===== src/rtl/fp_addsub_seq.sv =====
// fp_addsub_seq: multi-cycle IEEE-style add/subtract.
// Align, add, normalise one shift per cycle, round to nearest-even.
module fp_addsub_seq #(
  parameter int EXP_W = 8,
  parameter int MAN_W = 23,
  localparam int W = 1 + EXP_W + MAN_W
) (
  input  logic         clk,
  input  logic         rst,
  input  logic         in_valid,
  output logic         in_ready,
  input  logic [W-1:0] a,
  input  logic [W-1:0] b,
  input  logic         op,
  output logic         out_valid,
  input  logic         out_ready,
  output logic [W-1:0] res,
  output logic [3:0]   flags
);
  localparam int SW = MAN_W + 3;
  localparam int MW = MAN_W + 5;
  localparam int EW = EXP_W + 1;
  localparam logic [EXP_W-1:0] EMAX = '1;
  localparam logic [W-1:0] QNAN =
    {1'b0, EMAX, 1'b1, {(MAN_W-1){1'b0}}};

  typedef enum logic [2:0] {
    IDLE, ALIGN, ADD, NORM, ROUND, OUT
  } state_t;

  state_t state_q, state_d;

  logic [W-1:0]    a_q, b_q;
  logic            op_q;
  logic            sx_q, sy_q, stk_q;
  logic [EW-1:0]   e_q;
  logic [SW-1:0]   mx_q, my_q;
  logic [MW-1:0]   m_q;
  logic [W-1:0]    res_q;
  logic [3:0]      flags_q;

  logic [EXP_W-1:0] ea, eb, ex, ey, d;
  logic [MAN_W-1:0] fa, fb, rfrac;
  logic             za, zb, sa, sb, swap;
  logic             nan_a, nan_b, inf_a, inf_b;
  logic             special, inc, inexact;
  logic [W-2:0]     mag_a, mag_b;
  logic [SW-1:0]    sig_a, sig_b;
  logic [31:0]      sh;
  logic [2*SW-1:0]  wide;
  logic [MW-1:0]    xe, ye, sum;
  logic [W-1:0]     spec_res, rnd_res;
  logic [3:0]       spec_flg, rnd_flg;
  logic             n_zero, n_rsh, n_den, n_uf, n_lsh;
  logic [MAN_W+1:0] rsum;
  logic [EW-1:0]    re;

  assign in_ready  = (state_q == IDLE);
  assign out_valid = (state_q == OUT);
  assign res       = res_q;
  assign flags     = flags_q;

  // operand decode, alignment, add, normalise and round datapath
  always_comb begin
    ea = a_q[W-2:MAN_W];
    eb = b_q[W-2:MAN_W];
    fa = a_q[MAN_W-1:0];
    fb = b_q[MAN_W-1:0];
    za = (ea == '0);
    zb = (eb == '0);
    sa = a_q[W-1];
    sb = b_q[W-1] ^ op_q;
    nan_a = (ea == EMAX) && (fa != '0);
    nan_b = (eb == EMAX) && (fb != '0);
    inf_a = (ea == EMAX) && (fa == '0);
    inf_b = (eb == EMAX) && (fb == '0);
    special = nan_a | nan_b | inf_a | inf_b;
    mag_a = za ? '0 : a_q[W-2:0];
    mag_b = zb ? '0 : b_q[W-2:0];
    swap  = (mag_b > mag_a);
    sig_a = za ? '0 : {1'b1, fa, 2'b00};
    sig_b = zb ? '0 : {1'b1, fb, 2'b00};
    ex = swap ? (zb ? '0 : eb) : (za ? '0 : ea);
    ey = swap ? (za ? '0 : ea) : (zb ? '0 : eb);
    d  = ex - ey;
    sh = (32'(d) >= 32'(SW)) ? 32'(SW) : 32'(d);
    wide = {(swap ? sig_a : sig_b), {SW{1'b0}}} >> sh;
    xe = {1'b0, mx_q, 1'b0};
    ye = {1'b0, my_q, stk_q};
    sum = (sx_q == sy_q) ? xe + ye : xe - ye;
    spec_flg = 4'b0000;
    if (nan_a || nan_b) begin
      spec_res = QNAN;
    end else if (inf_a && inf_b && (sa != sb)) begin
      spec_res = QNAN;
      spec_flg = 4'b1000;
    end else if (inf_a) begin
      spec_res = {sa, EMAX, {MAN_W{1'b0}}};
    end else begin
      spec_res = {sb, EMAX, {MAN_W{1'b0}}};
    end
    n_zero = (m_q == '0);
    n_rsh  = !n_zero && m_q[MW-1];
    n_den  = !n_zero && !m_q[MW-1] && !m_q[MW-2];
    n_uf   = n_den && (e_q <= EW'(1));
    n_lsh  = n_den && !n_uf;
    inc  = m_q[2] & (m_q[1] | m_q[0] | m_q[3]);
    inexact = m_q[2] | m_q[1] | m_q[0];
    rsum = {1'b0, m_q[MW-2:3]} + (MAN_W+2)'(inc);
    re   = e_q + EW'(rsum[MAN_W+1]);
    rfrac = rsum[MAN_W+1] ? rsum[MAN_W:1] : rsum[MAN_W-1:0];
    if (re >= {1'b0, EMAX}) begin
      rnd_res = {sx_q, EMAX, {MAN_W{1'b0}}};
      rnd_flg = 4'b0101;
    end else begin
      rnd_res = {sx_q, re[EXP_W-1:0], rfrac};
      rnd_flg = {3'b000, inexact};
    end
  end

  // state register
  always_ff @(posedge clk) begin
    if (rst) state_q <= IDLE;
    else     state_q <= state_d;
  end

  // next-state decode
  always_comb begin
    state_d = state_q;
    unique case (state_q)
      IDLE:  if (in_valid) state_d = ALIGN;
      ALIGN: state_d = ADD;
      ADD:   state_d = special ? OUT : NORM;
      NORM: begin
        if (n_zero || n_uf)      state_d = OUT;
        else if (!n_rsh && !n_lsh) state_d = ROUND;
      end
      ROUND: state_d = OUT;
      OUT:   if (out_ready) state_d = IDLE;
      default: state_d = IDLE;
    endcase
  end

  // datapath registers advanced per state
  always_ff @(posedge clk) begin
    if (rst) begin
      a_q <= '0; b_q <= '0; op_q <= 1'b0;
      sx_q <= 1'b0; sy_q <= 1'b0; stk_q <= 1'b0;
      e_q <= '0; mx_q <= '0; my_q <= '0;
      m_q <= '0; res_q <= '0; flags_q <= '0;
    end else begin
      unique case (state_q)
        IDLE: if (in_valid) begin
          a_q  <= a;
          b_q  <= b;
          op_q <= op;
        end
        ALIGN: begin
          sx_q  <= swap ? sb : sa;
          sy_q  <= swap ? sa : sb;
          e_q   <= {1'b0, ex};
          mx_q  <= swap ? sig_b : sig_a;
          my_q  <= wide[2*SW-1:SW];
          stk_q <= |wide[SW-1:0];
        end
        ADD: begin
          if (special) begin
            res_q   <= spec_res;
            flags_q <= spec_flg;
          end else begin
            m_q <= sum;
          end
        end
        NORM: begin
          if (n_zero) begin
            res_q   <= {sx_q & sy_q, {(W-1){1'b0}}};
            flags_q <= 4'b0000;
          end else if (n_rsh) begin
            m_q <= {1'b0, m_q[MW-1:2], m_q[1] | m_q[0]};
            e_q <= e_q + EW'(1);
          end else if (n_uf) begin
            res_q   <= {sx_q, {(W-1){1'b0}}};
            flags_q <= 4'b0011;
          end else if (n_lsh) begin
            m_q <= {m_q[MW-2:0], 1'b0};
            e_q <= e_q - EW'(1);
          end
        end
        ROUND: begin
          res_q   <= rnd_res;
          flags_q <= rnd_flg;
        end
        default: ;
      endcase
    end
  end

endmodule

===== config.mk =====
export PLATFORM = asap7
export DESIGN_NAME = fp_addsub_seq
export DESIGN_NICKNAME = d
export VERILOG_FILES = /design/src/rtl/fp_addsub_seq.sv
export SDC_FILE = /design/constraint.sdc
export NUM_CORES = 1
export LEC_CHECK = 0
export BUFFER_PORTS_ARGS = -buffer_cell BUFx2_ASAP7_75t_R
export CAP_MARGIN = 40
export CORE_AREA = 1 1 22.7 22.9
export CORNER = BC
export DETAILED_ROUTE_END_ITERATION = 12
export DIE_AREA = 0 0 23.7 23.9
export PLACE_DENSITY = 0.73
export RECOVER_POWER = 50
export SLEW_MARGIN = 20
export SYNTH_ARGS = -nofsm -noshare
export SYNTH_HDL_FRONTEND = slang
export SYNTH_SLANG_ARGS = --single-unit

===== constraint.sdc =====
# times in ps, capacitances in fF
create_clock -name clk -period 540 [get_ports clk]
set_input_delay 162 -clock clk [delete_from_list [all_inputs] [get_ports clk]]
set_output_delay 162 -clock clk [all_outputs]
set_load 10 [all_outputs]

## Yosys cells after proc, flatten, opt, wreduce, memory -nomap -nowiden

Index checks and enable logic that the tools add are counted.

- Bits in registers: 196
- Input port bits: 69
- Logic and storage cells: 140
- Output and inout bits: 38

- $add $sub $neg: 7
- Reductions and logical operators: 37
- $lt $le $gt $ge: 4
- Muxes and demuxes: 49
- Shifts and indexed selects: 1
- Eq/ne operators: 19
- Bitwise operators: 10

Operators by type and width:

| operator | count |
|---|---|
| $mux 32 | 7 |
| $mux 28 | 6 |
| $mux 26 | 4 |
| $pmux 32 s3 | 1 |
| $mux 31 | 3 |
| $pmux 28 s2 | 1 |
| $shr 52x8->52 | 1 |
| $logic_not 23->1 | 2 |
| $reduce_bool 23->1 | 2 |
| $mux 8 | 5 |
| $mux 9 | 4 |
| $gt 31x31->1 | 1 |
| $add 27x27->28 | 1 |
| $logic_not 28->1 | 1 |
| $sub 27x27->28 | 1 |
| $reduce_or 26->1 | 1 |
| $add 24x1->25 | 1 |
| $mux 4 | 6 |
| $mux 23 | 1 |
| $mux 3 | 6 |
| $pmux 3 s6 | 1 |
| $pmux 9 s2 | 1 |
| $eq 8x8->1 const B | 2 |
| $logic_not 8->1 | 2 |
| other kinds (30) | 66 |

## Logic depth before layout (Yosys ltp)

Gate-level depths: netlist of run 1.

- Depth in word-level cells: 12
- Depth in mapped cells: 25
- Gate-level depth less buffers: 25

## Worst setup path before layout of run 1

No wires, ideal clock.

- Path kind: reg-to-reg
- From: register b_q[29]
- To: register stk_q
- Buffers on the path: 3
- Library setup time: 5.8 ps
- Data required time: 534.2 ps
- Clock period less this slack: 600.8 ps
- Arrival time: 595.0 ps
- Stages on the path, launching flop included: 23
- Path slack: -60.8 ps
- Path through: DFFHQNx1 > AND4x2 > BUFx3 > AOI21x1 > AO32x1 > OR5x1 > OR5x1 > AO211x2 > AO31x2 > OA211x2 > OA21x2 > BUFx6f > OR3x1 > AND4x2 > BUFx6f > OR4x1 > OA211x2 > AO21x1 > AO222x2 > OR4x1 > OR5x1 > OA21x2 > AO31x2

- Word-level cells in the longest chain between the ends: 9
- Elaborated cells between the ends (all ways): 13
- Those cells by class: add/sub (1); order compare (2); shift (1); mux (7); reduce/logical (2)

Ends and longest elaborated chain:

| what | RTL line | RTL |
|---|---|---|
| start: declaration | 33 | `logic [W-1:0] a_q, b_q;` |
| start signal: assignment | 147 | `a_q <= '0; b_q <= '0; op_q <= 1'b0;` |
| start signal: assignment | 155 | `b_q <= b;` |
| $logic_not 8->1 | 70 | `zb = (eb == '0);` |
| $mux 31 | 79 | `mag_b = zb ? '0 : b_q[W-2:0];` |
| $gt 31x31->1 | 80 | `swap = (mag_b > mag_a);` |
| $mux 8 (on tied branches) | 83, 84 |  |
| $sub 8x8->8 | 85 | `d = ex - ey;` |
| $ge 8x5->1 | 86 | `sh = (32'(d) >= 32'(SW)) ? 32'(SW) : 32'(d);` |
| $mux 8 | 86 |  |
| $shr 52x8->52 (*) | 87 | `wide = {(swap ? sig_a : sig_b), {SW{1'b0}}} >> sh;` |
| $reduce_or 26->1 (*) | 164 | `stk_q <= \|wide[SW-1:0];` |
| end signal: assignment | 164 |  |
| end: declaration | 35 | `logic sx_q, sy_q, stk_q;` |

Every way passes the cells marked *; elsewhere a longest branch is shown, timed or not.
A chain may end at the register's enable or synchronous reset.

## Worst setup path after layout of run 1

- From: register a_q[30]
- To: register stk_q

- Word-level cells in the longest chain between the ends: 9
- Elaborated cells between the ends (all ways): 13
- Those cells by class: add/sub (1); order compare (2); shift (1); mux (7); reduce/logical (2)

Ends and longest elaborated chain:

| what | RTL line | RTL |
|---|---|---|
| start: declaration | 33 |  |
| start signal: assignment | 147 |  |
| start signal: assignment | 154 | `a_q <= a;` |
| $logic_not 8->1 | 69 | `za = (ea == '0);` |
| $mux 31 | 78 | `mag_a = za ? '0 : a_q[W-2:0];` |
| $gt 31x31->1 | 80 |  |
| $mux 8 (on tied branches) | 83, 84 |  |
| $sub 8x8->8 | 85 |  |
| $ge 8x5->1 | 86 |  |
| $mux 8 | 86 |  |
| $shr 52x8->52 (*) | 87 |  |
| $reduce_or 26->1 (*) | 164 |  |

Marked as above.

==> results of run 1 <==
==> Yosys cell counts, types with 2 or more instances <==
master    number  area (µm²)
OA22x2         6       0.875
OAI21x1       30        3.50
OAI22x1       33        4.81
AO21x1       158        13.8
AOI211x1      12        2.10
AND5x1        11        1.28
BUFx3         15        1.31
AO222x2       10        1.75
INVx1        155        6.78
AND2x2        98        8.57
OA21x2       115        11.7
AOI221x1       6        1.22
OR4x1         25        2.55
BUFx2        156        11.4
AND3x1        64        5.60
AO211x2        4       0.933
XOR2x2        29        4.65
AND4x1        24        2.45
AO31x2         3       0.700
NAND2x1      173        15.1
OR2x2         45        3.94
BUFx6f         6       0.875
OA211x2      145        16.9
AOI21x1       43        5.02
NAND3x1        5       0.802
OA31x2         4       0.875
NOR3x1         2       0.321
DFFHQNx1     194        56.6
OA222x2        2       0.350
AOI22x1       10        1.46
AO32x1        54        6.30
AO221x1       48        7.00
FAx1           4       0.816
AO22x1        23        3.02
XNOR2x2       53        8.50
OR3x1         67        5.86
NOR2x1        51        4.46
OR5x1         19        2.22
AND4x2         3       0.350
MAJx2         43        5.64
==> critical path: cells and delay by family (launching register included) <==
kind	cells	cell delay [ps]
AND/OR/NAND/NOR	9	238
flip-flops	1	40
buffers and inverters	5	82
AO/OA/AOI/OAI	10	202
==> cells by family (layout without fill, tap and decap cells) <==
group | after synthesis | after routing | synth area share
buffers and inverters | 333 | 584 | 0.0884
DFF | 194 | 194 | 0.243
xor gates and xnor gates | 82 | 82 | 0.0565
AOI/OAI and AO/OA | 707 | 707 | 0.354
adders and majority gates | 47 | 47 | 0.0277
and+or+nand+nor | 588 | 589 | 0.230
==> layout make-up <==
type	count	area share
timing repair buffer	398	0.131
tap	160	0.0174
clock inverter	11	0.00887
sequential	194	0.211
inverter	155	0.0255
multi-input combinational	1425	0.585
clock buffer	20	0.0214
==> stage by stage <==
step,hold WS [ps],instance area (µm²),util
after global routing,46.2,268,0.573
after global placement,43.6,255,0.544
after floorplan,42.0,233,-
after CTS,44.4,265,0.568
final,44.3,268,0.573
after detailed placement,44.1,255,0.545
==> final timing paths <==
check | from | to | slack, ps | cells after the start
setup reg to reg | a_q[30] | stk_q | -68 | 24
hold reg to reg | sy_q | sy_q | 44 | 1
hold / removal | sy_q | sy_q | 44 | 1
setup / recovery | a_q[30] | stk_q | -68 | 24
==> power by group <==
| part | switching, W | internal, W | leakage, nW |
|---|---|---|---|
| Sequential | 0.000116 | 0.000670 | 31.8 |
| Combinational | 0.00130 | 0.00145 | 153 |
| Clock | 0.000257 | 0.000334 | 6.88 |
==> what timing repair did <==
action,in CTS,in global routing
setup buffers,20,22
resized for setup,13,16
pin swaps,23,33
gates cloned,2,1
hold buffers,0,0
endpoints found under the setup margin,24,47
==> registers in the layout (all words and copies together) (netlist names) <==
name	cells
m_q	28
mx_q	24
my_q	26
state_q	3
b_q	32
res	32
e_q	9
sx_q	1
sy_q	1
op_q	1
flags	4
stk_q	1
a_q	32
==> metal layers <==
metal	vias up	wire length (µm)	GRT usage
M3	1355	2980	0.259
M7	-	0	0
M6	0	0	0
M2	10800	2100	0.274
M1	7583	-	-
M4	159	554	0.0284
M5	2	186	0.0304
==> summary.txt, run 1 <==
Outcome
  – Status: complete, but fails checks
  – Failing checks: negative setup slack

Synthesis
  – Seq/Total Area, Yosys: 0.243
  – Synth async-reset ratio: 0
  – Mapped Nets: 2024
  – Synth unique cells: 43
  – Flops & latches, synth: 194
  – Post-Syn Area: 233 µm²
  – Cell count after synthesis: 1951
  – Top FF cell, synth: DFFHQNx1
  – Synthesis Warnings: 1
  – Avg Cell Area, Syn: 0.119 µm²

Die
  – Rows: 80
  – Die width: 23.7 µm
  – Core area: 468 µm²
  – Die ar.: 566 µm²
  – Die H: 23.9 µm
  – Initial Util: 0.498
  – Ports: 107

Timing
  – Measured slew at the worst slew-check pin: 245 ps
  – Worst rel slew slack: 0.236
  – Setup_tns: -896 ps
  – Final setup viols: 28
  – Peak Freq: 1640 MHz
  – Hold violation count in the final report: 0
  – Worst setup margin: -68.0 ps
  – Min Tclk post-route: 608 ps
  – Clk_skew: 34.9 ps
  – RSZ-0062 raised after global routing: yes
  – Max Slew Vio Count: 0
  – Fin crit share: 1.13

Global route
  – Vias in the first global route: 17400
  – Largest net degree at the start of global routing: 89
  – Global route total overflow: 0
  – Total Routing Usage GR: 0.122
  – First-pass GRT wire length: 8.96 mm

Layout
  – Most frequent cells in the layout: 257 x BUFx3, 191 x DFFHQNx1, 171 x NAND2x1
  – Final cell count without fillers: 2363
  – Commonest non-fill, non-tap cell in the layout: BUFx3
  – P&R area growth vs syn: 15.0%
  – Ant diodes: 0
  – # nets final: 2264
  – Multi-input gate area: 157 µm²
  – Sequential cell area: 56.6 µm²
  – Layout cell share with drive strength beyond 1: 0.459
  – # fillers: 2363

Critical path
  – CP max stage delay: 40 ps
  – Critical Path RT: 588 ps
  – Crit Path Category: flop to flop
  – Crit path launch type: flop
  – Critical Path, Cell by Cell: AND4x1, BUFx6f, BUFx6f, AOI21x1, AO22x2, OR4x1, OR4x2, OR2x2, AO31x2, OA211x2, OA21x2, BUFx6f, OR3x1, AND4x2, BUFx3, OR4x1, OA211x2, BUFx3, AOI21x1, AOI221x1, AO21x1, OR4x1, OR5x1, AO31x2
  – Highest fanout seen on the critical path: 12
  – Critical Path AT: 656 ps
  – Crit. End Element: flop
  – CP max stage cell: DFFHQNx1

CTS
  – Clk buf depth: 2
  – CTS root buffer: BUFx8
  – Worst-Skew Late Latency: 86 ps
  – H-tree Lvls: 4
  – CTS tree: built
  – CTS Sinks: 194
  – Total clock buffers created by CTS: 17
  – Worst-path clk slew: 16 ps

Routing
  – Vias: 19900
  – # DRC: 0
  – Iter 0 DRT Violations: 740
  – Antenna viol nets, final: 0
  – Vias per inst: 8.41
  – First drt pass iteration count: 4
  – WL per Instance: 2.46 µm
  – Total Wirelength: 5.82 mm

Place
  – PortBufs: 106
  – DP HPWL: 4.53 mm
  – Pre-CTS WS: -45.1 ps
  – DP Cell Count: 2291
  – RePlAce Congestion: 0.632

Pwr
  – Pleak: 192 nW
  – Pwr dens: 15400 mW/mm²
  – Peak VDD IR: 0.00548 V
  – Tot Pwr: 0.00413 W

Hold path
  – Hold/Removal Path Class: flop to flop

Run
  – Max capacitance violation total: 0
Note: power is estimated with default switching activity, not from simulation.
==> run 2, diff against run 1 <==
- SETUP_SLACK_MARGIN: not set -> 50.0
==> run 2 against run 1 <==
  * The flow still finishes with violations (negative setup slack)
  * Global-route usage is 0.18 points higher
  * Final area is 1.5% higher
  * Hold slack worse by 0.52 ps
  * Sequential power hardly changed
  * Clock-buffer cell count is 1 higher
  * Sequential share of layout area is 0.30 points lower
  * Final cell count is 1.1% higher
  * Clock power is 4.1% higher
  * Setup slack better by 16 ps
  * Via count is 0.61% higher
  * Power is 2.3% higher
  * Fmax is 2.7% higher
  * Critical endpoint unchanged
==> summary.txt, run 2 (synthesis gave the netlist of run 1 again) <==
Outcome
  – Status: complete, but fails checks
  – Failing checks: negative setup slack

Routing
  – M4 Wirelength: 510 µm
  – M2 WL: 2.15 mm
  – Vias: 20000
  – Vias per inst: 8.38
  – M3 routed WL: 3.10 mm
  – First drt pass iteration count: 4
  – Highest Signal Layer: M5
  – Iter 0 DRT Violations: 644
  – # DRC: 0
  – Total Wirelength: 5.91 mm
  – Antenna viol nets, final: 0
  – WL per Instance: 2.47 µm

Layout
  – Most frequent cells in the layout: 273 x BUFx3, 190 x DFFHQNx1, 171 x NAND2x1
  – Finished Cell Area: 272 µm²
  – Ant diodes: 0
  – # fillers: 2419
  – # nets final: 2288
  – P&R area growth vs syn: 16.7%
  – Layout cell share with drive strength beyond 1: 0.467
  – Commonest non-fill, non-tap cell in the layout: BUFx3
  – Final cell count without fillers: 2388
  – Multi-input gate area: 157 µm²
  – Sequential cell area: 56.6 µm²

Timing
  – Min Tclk post-route: 592 ps
  – Worst setup margin: -52.3 ps
  – Final setup viols: 25
  – Hold_ws: 43.8 ps
  – RSZ-0062 raised after global routing: yes
  – Hold violation count in the final report: 0
  – Peak Freq: 1690 MHz
  – Worst rel slew slack: 0.407
  – Max Slew Vio Count: 0
  – Measured slew at the worst slew-check pin: 190 ps
  – Fin crit share: 1.10
  – Clk_skew: 19.6 ps

CTS
  – CTS root buffer: BUFx8
  – Total clock buffers created by CTS: 17
  – Worst-Skew Late Latency: 74 ps
  – Worst-path clk slew: 13 ps
  – H-tree Lvls: 4
  – CTS Sinks: 194
  – Clk buf depth: 2
  – CTS tree: built

Pwr
  – Peak VDD IR: 0.00585 V
  – Sequential power share: 0.186
  – Pwr dens: 15500 mW/mm²
  – Sw frac: 0.403
  – Pleak: 196 nW
  – Psw: 0.00170 W
  – Clock power share: 0.146
  – Internal power: 0.00252 W
  – Comb pwr share: 0.668

Die
  – Die ar.: 566 µm²
  – Die width: 23.7 µm
  – Core area: 468 µm²
  – Ports: 107
  – Rows: 80
  – Die H: 23.9 µm
  – Initial Util: 0.498

Critical path
  – Worst path buffer plus inverter count: 5
  – Crit Path Category: flop to flop
  – Critical Path RT: 592 ps
  – Critical Path AT: 645 ps
  – Critical Path, Cell by Cell: AND4x2, BUFx6f, BUFx6f, AOI21x1, BUFx3, OA22x2, NAND3x1, OR4x2, BUFx3, NOR2x2, OR4x1, OA211x2, OA21x2, AOI211x1, AND4x2, OR4x1, BUFx6f, AO221x1, AND3x1, NOR2x1, OR5x1, OR4x1, OR5x1, AO31x2
  – Crit path launch type: flop
  – Crit. End Element: flop
  – Delay-heaviest family, CP: simple AND/OR/NAND/NOR gates
  – Highest fanout seen on the critical path: 12
  – CP max stage cell: DFFHQNx1
  – CP max stage delay: 40 ps

Place
  – Area after DPL: 255 µm²
  – RePlAce Congestion: 0.617
  – PortBufs: 106
  – DP Cell Count: 2295
  – Pre-CTS WS: -41.9 ps
  – DP HPWL: 4.53 mm

Global route
  – Vias in the first global route: 17600
  – Global route total overflow: 0
  – First-pass GRT wire length: 9.09 mm
  – Largest net degree at the start of global routing: 83
  – Total Routing Usage GR: 0.124

Hold path
  – Hold/Removal Path Class: flop to flop

Run
  – Max capacitance violation total: 0
-- run 2: cell types whose count changed in the layout (fill, tap and decap cells not counted), sizes merged --
| cell | delta |
|---|---|
| INV | -4 |
| BUF | +24 |
| AND2 | +1 |
| CKINVDC | +4 |
-- run 2: per-stage QoR --
step	util	TNS (ps)	total power, W
after floorplan	-	-515	0.00292
after CTS	0.578	-443	0.00418
after global placement	0.546	-342	0.00343
final	0.581	-599	0.00422
after global routing	0.581	-921	0.00433
after detailed placement	0.546	-435	0.00345
-- run 2: layout make-up --
type / count / area share
Clock buffer: 21 / 0.0225
Sequential cell: 194 / 0.208
Timing Repair Buffer: 421 / 0.137
Multi-Input combinational cell: 1426 / 0.578
Tap cell: 160 / 0.0172
Inverter: 155 / 0.0251
Clock inverter: 11 / 0.0119
-- run 2: layer usage --
layer / vias up / GRT usage
M5: 0 / 0.0272
M7: - / 0
M6: 0 / 0
M1: 7634 / -
M4: 137 / 0.0258
M3: 1257 / 0.269
M2: 11000 / 0.276
-- run 2: power by group through the flow --
stage / Clock [W] / Combinational [W] / Sequential, W
floorplan: 0 / 0.00217 / 0.000748
global placement: 0 / 0.00263 / 0.000799
detailed placement: 0 / 0.00265 / 0.000801
CTS: 0.000619 / 0.00277 / 0.000784
global route: 0.000638 / 0.00290 / 0.000790
finish: 0.000615 / 0.00282 / 0.000785
-- run 2: repair_timing --
item | CTS | global route
endpoints found under the setup margin | 62 | 64
pin swaps | 73 | 28
hold endpoints to repair | 0 | 0
setup buffers | 39 | 12
hold buffers | 0 | 0
cloned | 7 | 2
gates resized for setup | 35 | 10
-- run 2: final timing paths --
check	depth (start not counted)	slack (ps)	from	to
worst min register to register	1	44	sy_q	sy_q
worst max-delay path	24	-52	a_q[29]	stk_q
worst max register to register	24	-52	a_q[29]	stk_q
worst min-delay path	1	44	sy_q	sy_q
==> run 3, diff against run 2 <==
- CTS_BUF_LIST: not set -> BUFx4_ASAP7_75t_R BUFx8_ASAP7_75t_R
==> run 3 against run 2 <==
  * The run still ends with negative setup slack unresolved
  * Fmax grew 1.5%
  * Via count hardly changed
  * Clock power down 33%
  * Global-route usage fell by 0.061 points
  * Final cell count is 0.13% higher
  * Largest power group unchanged
  * Highest routed layer is now M7
==> summary.txt, run 3 (synthesis gave the netlist of run 1 again) <==
Place
  – DP HPWL: 4.53 mm
  – PortBufs: 106
  – Pre-CTS WS: -41.9 ps
  – RePlAce Congestion: 0.617

Global route
  – Total Routing Usage GR: 0.123
  – M4 Track Usage GR: 0.0283
  – Largest net degree at the start of global routing: 83
  – GRT Max-Usage Layer: M2
  – Global route total overflow: 0
  – Vias in the first global route: 17600
  – First-pass GRT wire length: 9.04 mm
  – Routing usage on M2: 0.272
  – Grt M3 use: 0.267

Critical path
  – CP max stage delay: 40 ps
  – Crit. End Element: flop
  – Crit Path Category: flop to flop
  – Crit path launch type: flop
  – Worst path buffer plus inverter count: 4
  – Critical Path RT: 589 ps
  – Critical Path, Cell by Cell: AND4x2, BUFx6f, BUFx6f, AOI21x1, AO22x2, OR4x1, OR4x2, BUFx3, NOR3x1, AO31x2, OA211x2, OA21x2, OA31x2, XNOR2x2, AND4x1, BUFx6f, AOI21x1, AO22x1, AO222x2, OR5x1, OR5x1, OA21x2, AO31x2
  – Delay-heaviest family, CP: compound AO/OA/AOI/OAI gates
  – Most repeated library cell on the critical path: BUFx6f
  – Critical Path AT: 632 ps
  – Highest fanout seen on the critical path: 15
  – CP max stage cell: DFFHQNx1

Layout
  – Multi-input gate area: 157 µm²
  – P&R area growth vs syn: 15.7%
  – Layout cell share with drive strength beyond 1: 0.467
  – Ant diodes: 0
  – Commonest non-fill, non-tap cell in the layout: BUFx3
  – # fillers: 2428
  – Sequential cell area: 56.6 µm²
  – # nets final: 2291
  – Most frequent cells in the layout: 274 x BUFx3, 190 x DFFHQNx1, 171 x NAND2x1

Die
  – Die width: 23.7 µm
  – Core area: 468 µm²
  – Die H: 23.9 µm
  – Die ar.: 566 µm²
  – Initial Util: 0.498
  – Rows: 80
  – Ports: 107

Routing
  – Vias: 20000
  – WL per Instance: 2.47 µm
  – Iter 0 DRT Violations: 683
  – Antenna viol nets, final: 0
  – Vias per inst: 8.37
  – First drt pass iteration count: 4
  – Total Wirelength: 5.91 mm
  – # DRC: 0

Timing
  – Min Tclk post-route: 584 ps
  – Max Slew Vio Count: 0
  – Measured slew at the worst slew-check pin: 193 ps
  – Final setup viols: 23
  – Worst setup margin: -43.8 ps
  – Clk_skew: 12.2 ps
  – Fin crit share: 1.08
  – Worst rel slew slack: 0.398
  – Hold_ws: 43.8 ps
  – RSZ-0062 raised after global routing: yes
  – Hold violation count in the final report: 0
  – Peak Freq: 1710 MHz

CTS
  – Total clock buffers created by CTS: 17
  – Clk buf depth: 2
  – Worst-Skew Late Latency: 60 ps
  – CTS Sinks: 194
  – CTS tree: built
  – H-tree Lvls: 4
  – CTS root buffer: BUFx8
  – Worst-path clk slew: 18 ps
  – CTS Hold Buffers Added: 0

Pwr
  – Pwr dens: 14900 mW/mm²
  – Pleak: 194 nW
  – Peak VDD IR: 0.00516 V

Outcome
  – Status: complete, but fails checks
  – Failing checks: negative setup slack

Run
  – Max capacitance violation total: 0

Hold path
  – Hold/Removal Path Class: flop to flop
[run 3: changes by cell type in the layout (fill, tap and decap cells not counted), sizes merged]
cell | previous run | this run
INV | 157 | 160
[run 3: power breakdown]
group / switching (W) / leakage [nW] / internal, W
Combinational: 0.00132 / 158 / 0.00151
Sequential: 0.000115 / 31.8 / 0.000668
Clock: 0.000235 / 4.10 / 0.000176
Total: 0.00167 / 194 / 0.00235
[run 3: layout make-up]
class,instances,share of cell area
Multi-Input combinational cell,1426,0.583
Sequential cell,194,0.210
Timing Repair Buffer,424,0.140
Inverter,155,0.0253
Tap cell,160,0.0173
Clock inverter,14,0.0127
Clock buffer,18,0.0117
[run 3: final timing paths]
| check | startpoint | to | slack, ps | depth (start not counted) |
|---|---|---|---|---|
| hold reg to reg | sy_q | sy_q | 44 | 1 |
| setup reg to reg | a_q[27] | stk_q | -44 | 23 |
| setup / recovery | a_q[27] | stk_q | -44 | 23 |
| hold / removal | sy_q | sy_q | 44 | 1 |
[run 3: stage by stage]
stage	util	power (W)	area (µm²)	cells	setup TNS [ps]
6_report	0.576	0.00402	270	2391	-443
5_1_grt	0.576	0.00413	270	2391	-695
4_1_cts	0.571	0.00395	267	2371	-253
3_5_place_dp	0.546	0.00345	255	2295	-435
3_3_place_gp	0.546	0.00343	255	2295	-342
2_1_floorplan	-	0.00292	234	1951	-515
[run 3: metal layers]
layer | wire, µm | part of all wire
M5 | 153 | 0.026
M6 | 0 | 0
M3 | 3100 | 0.52
M7 | 1 | 0.00017
M2 | 2140 | 0.36
M4 | 511 | 0.086
[run 3: timing repair]
item	CTS	global route
endpoints found under the hold margin	0	0
setup endpoints to repair	62	62
resized for setup	28	23
setup buffers	37	17
pin swaps	59	30
gates cloned	7	2
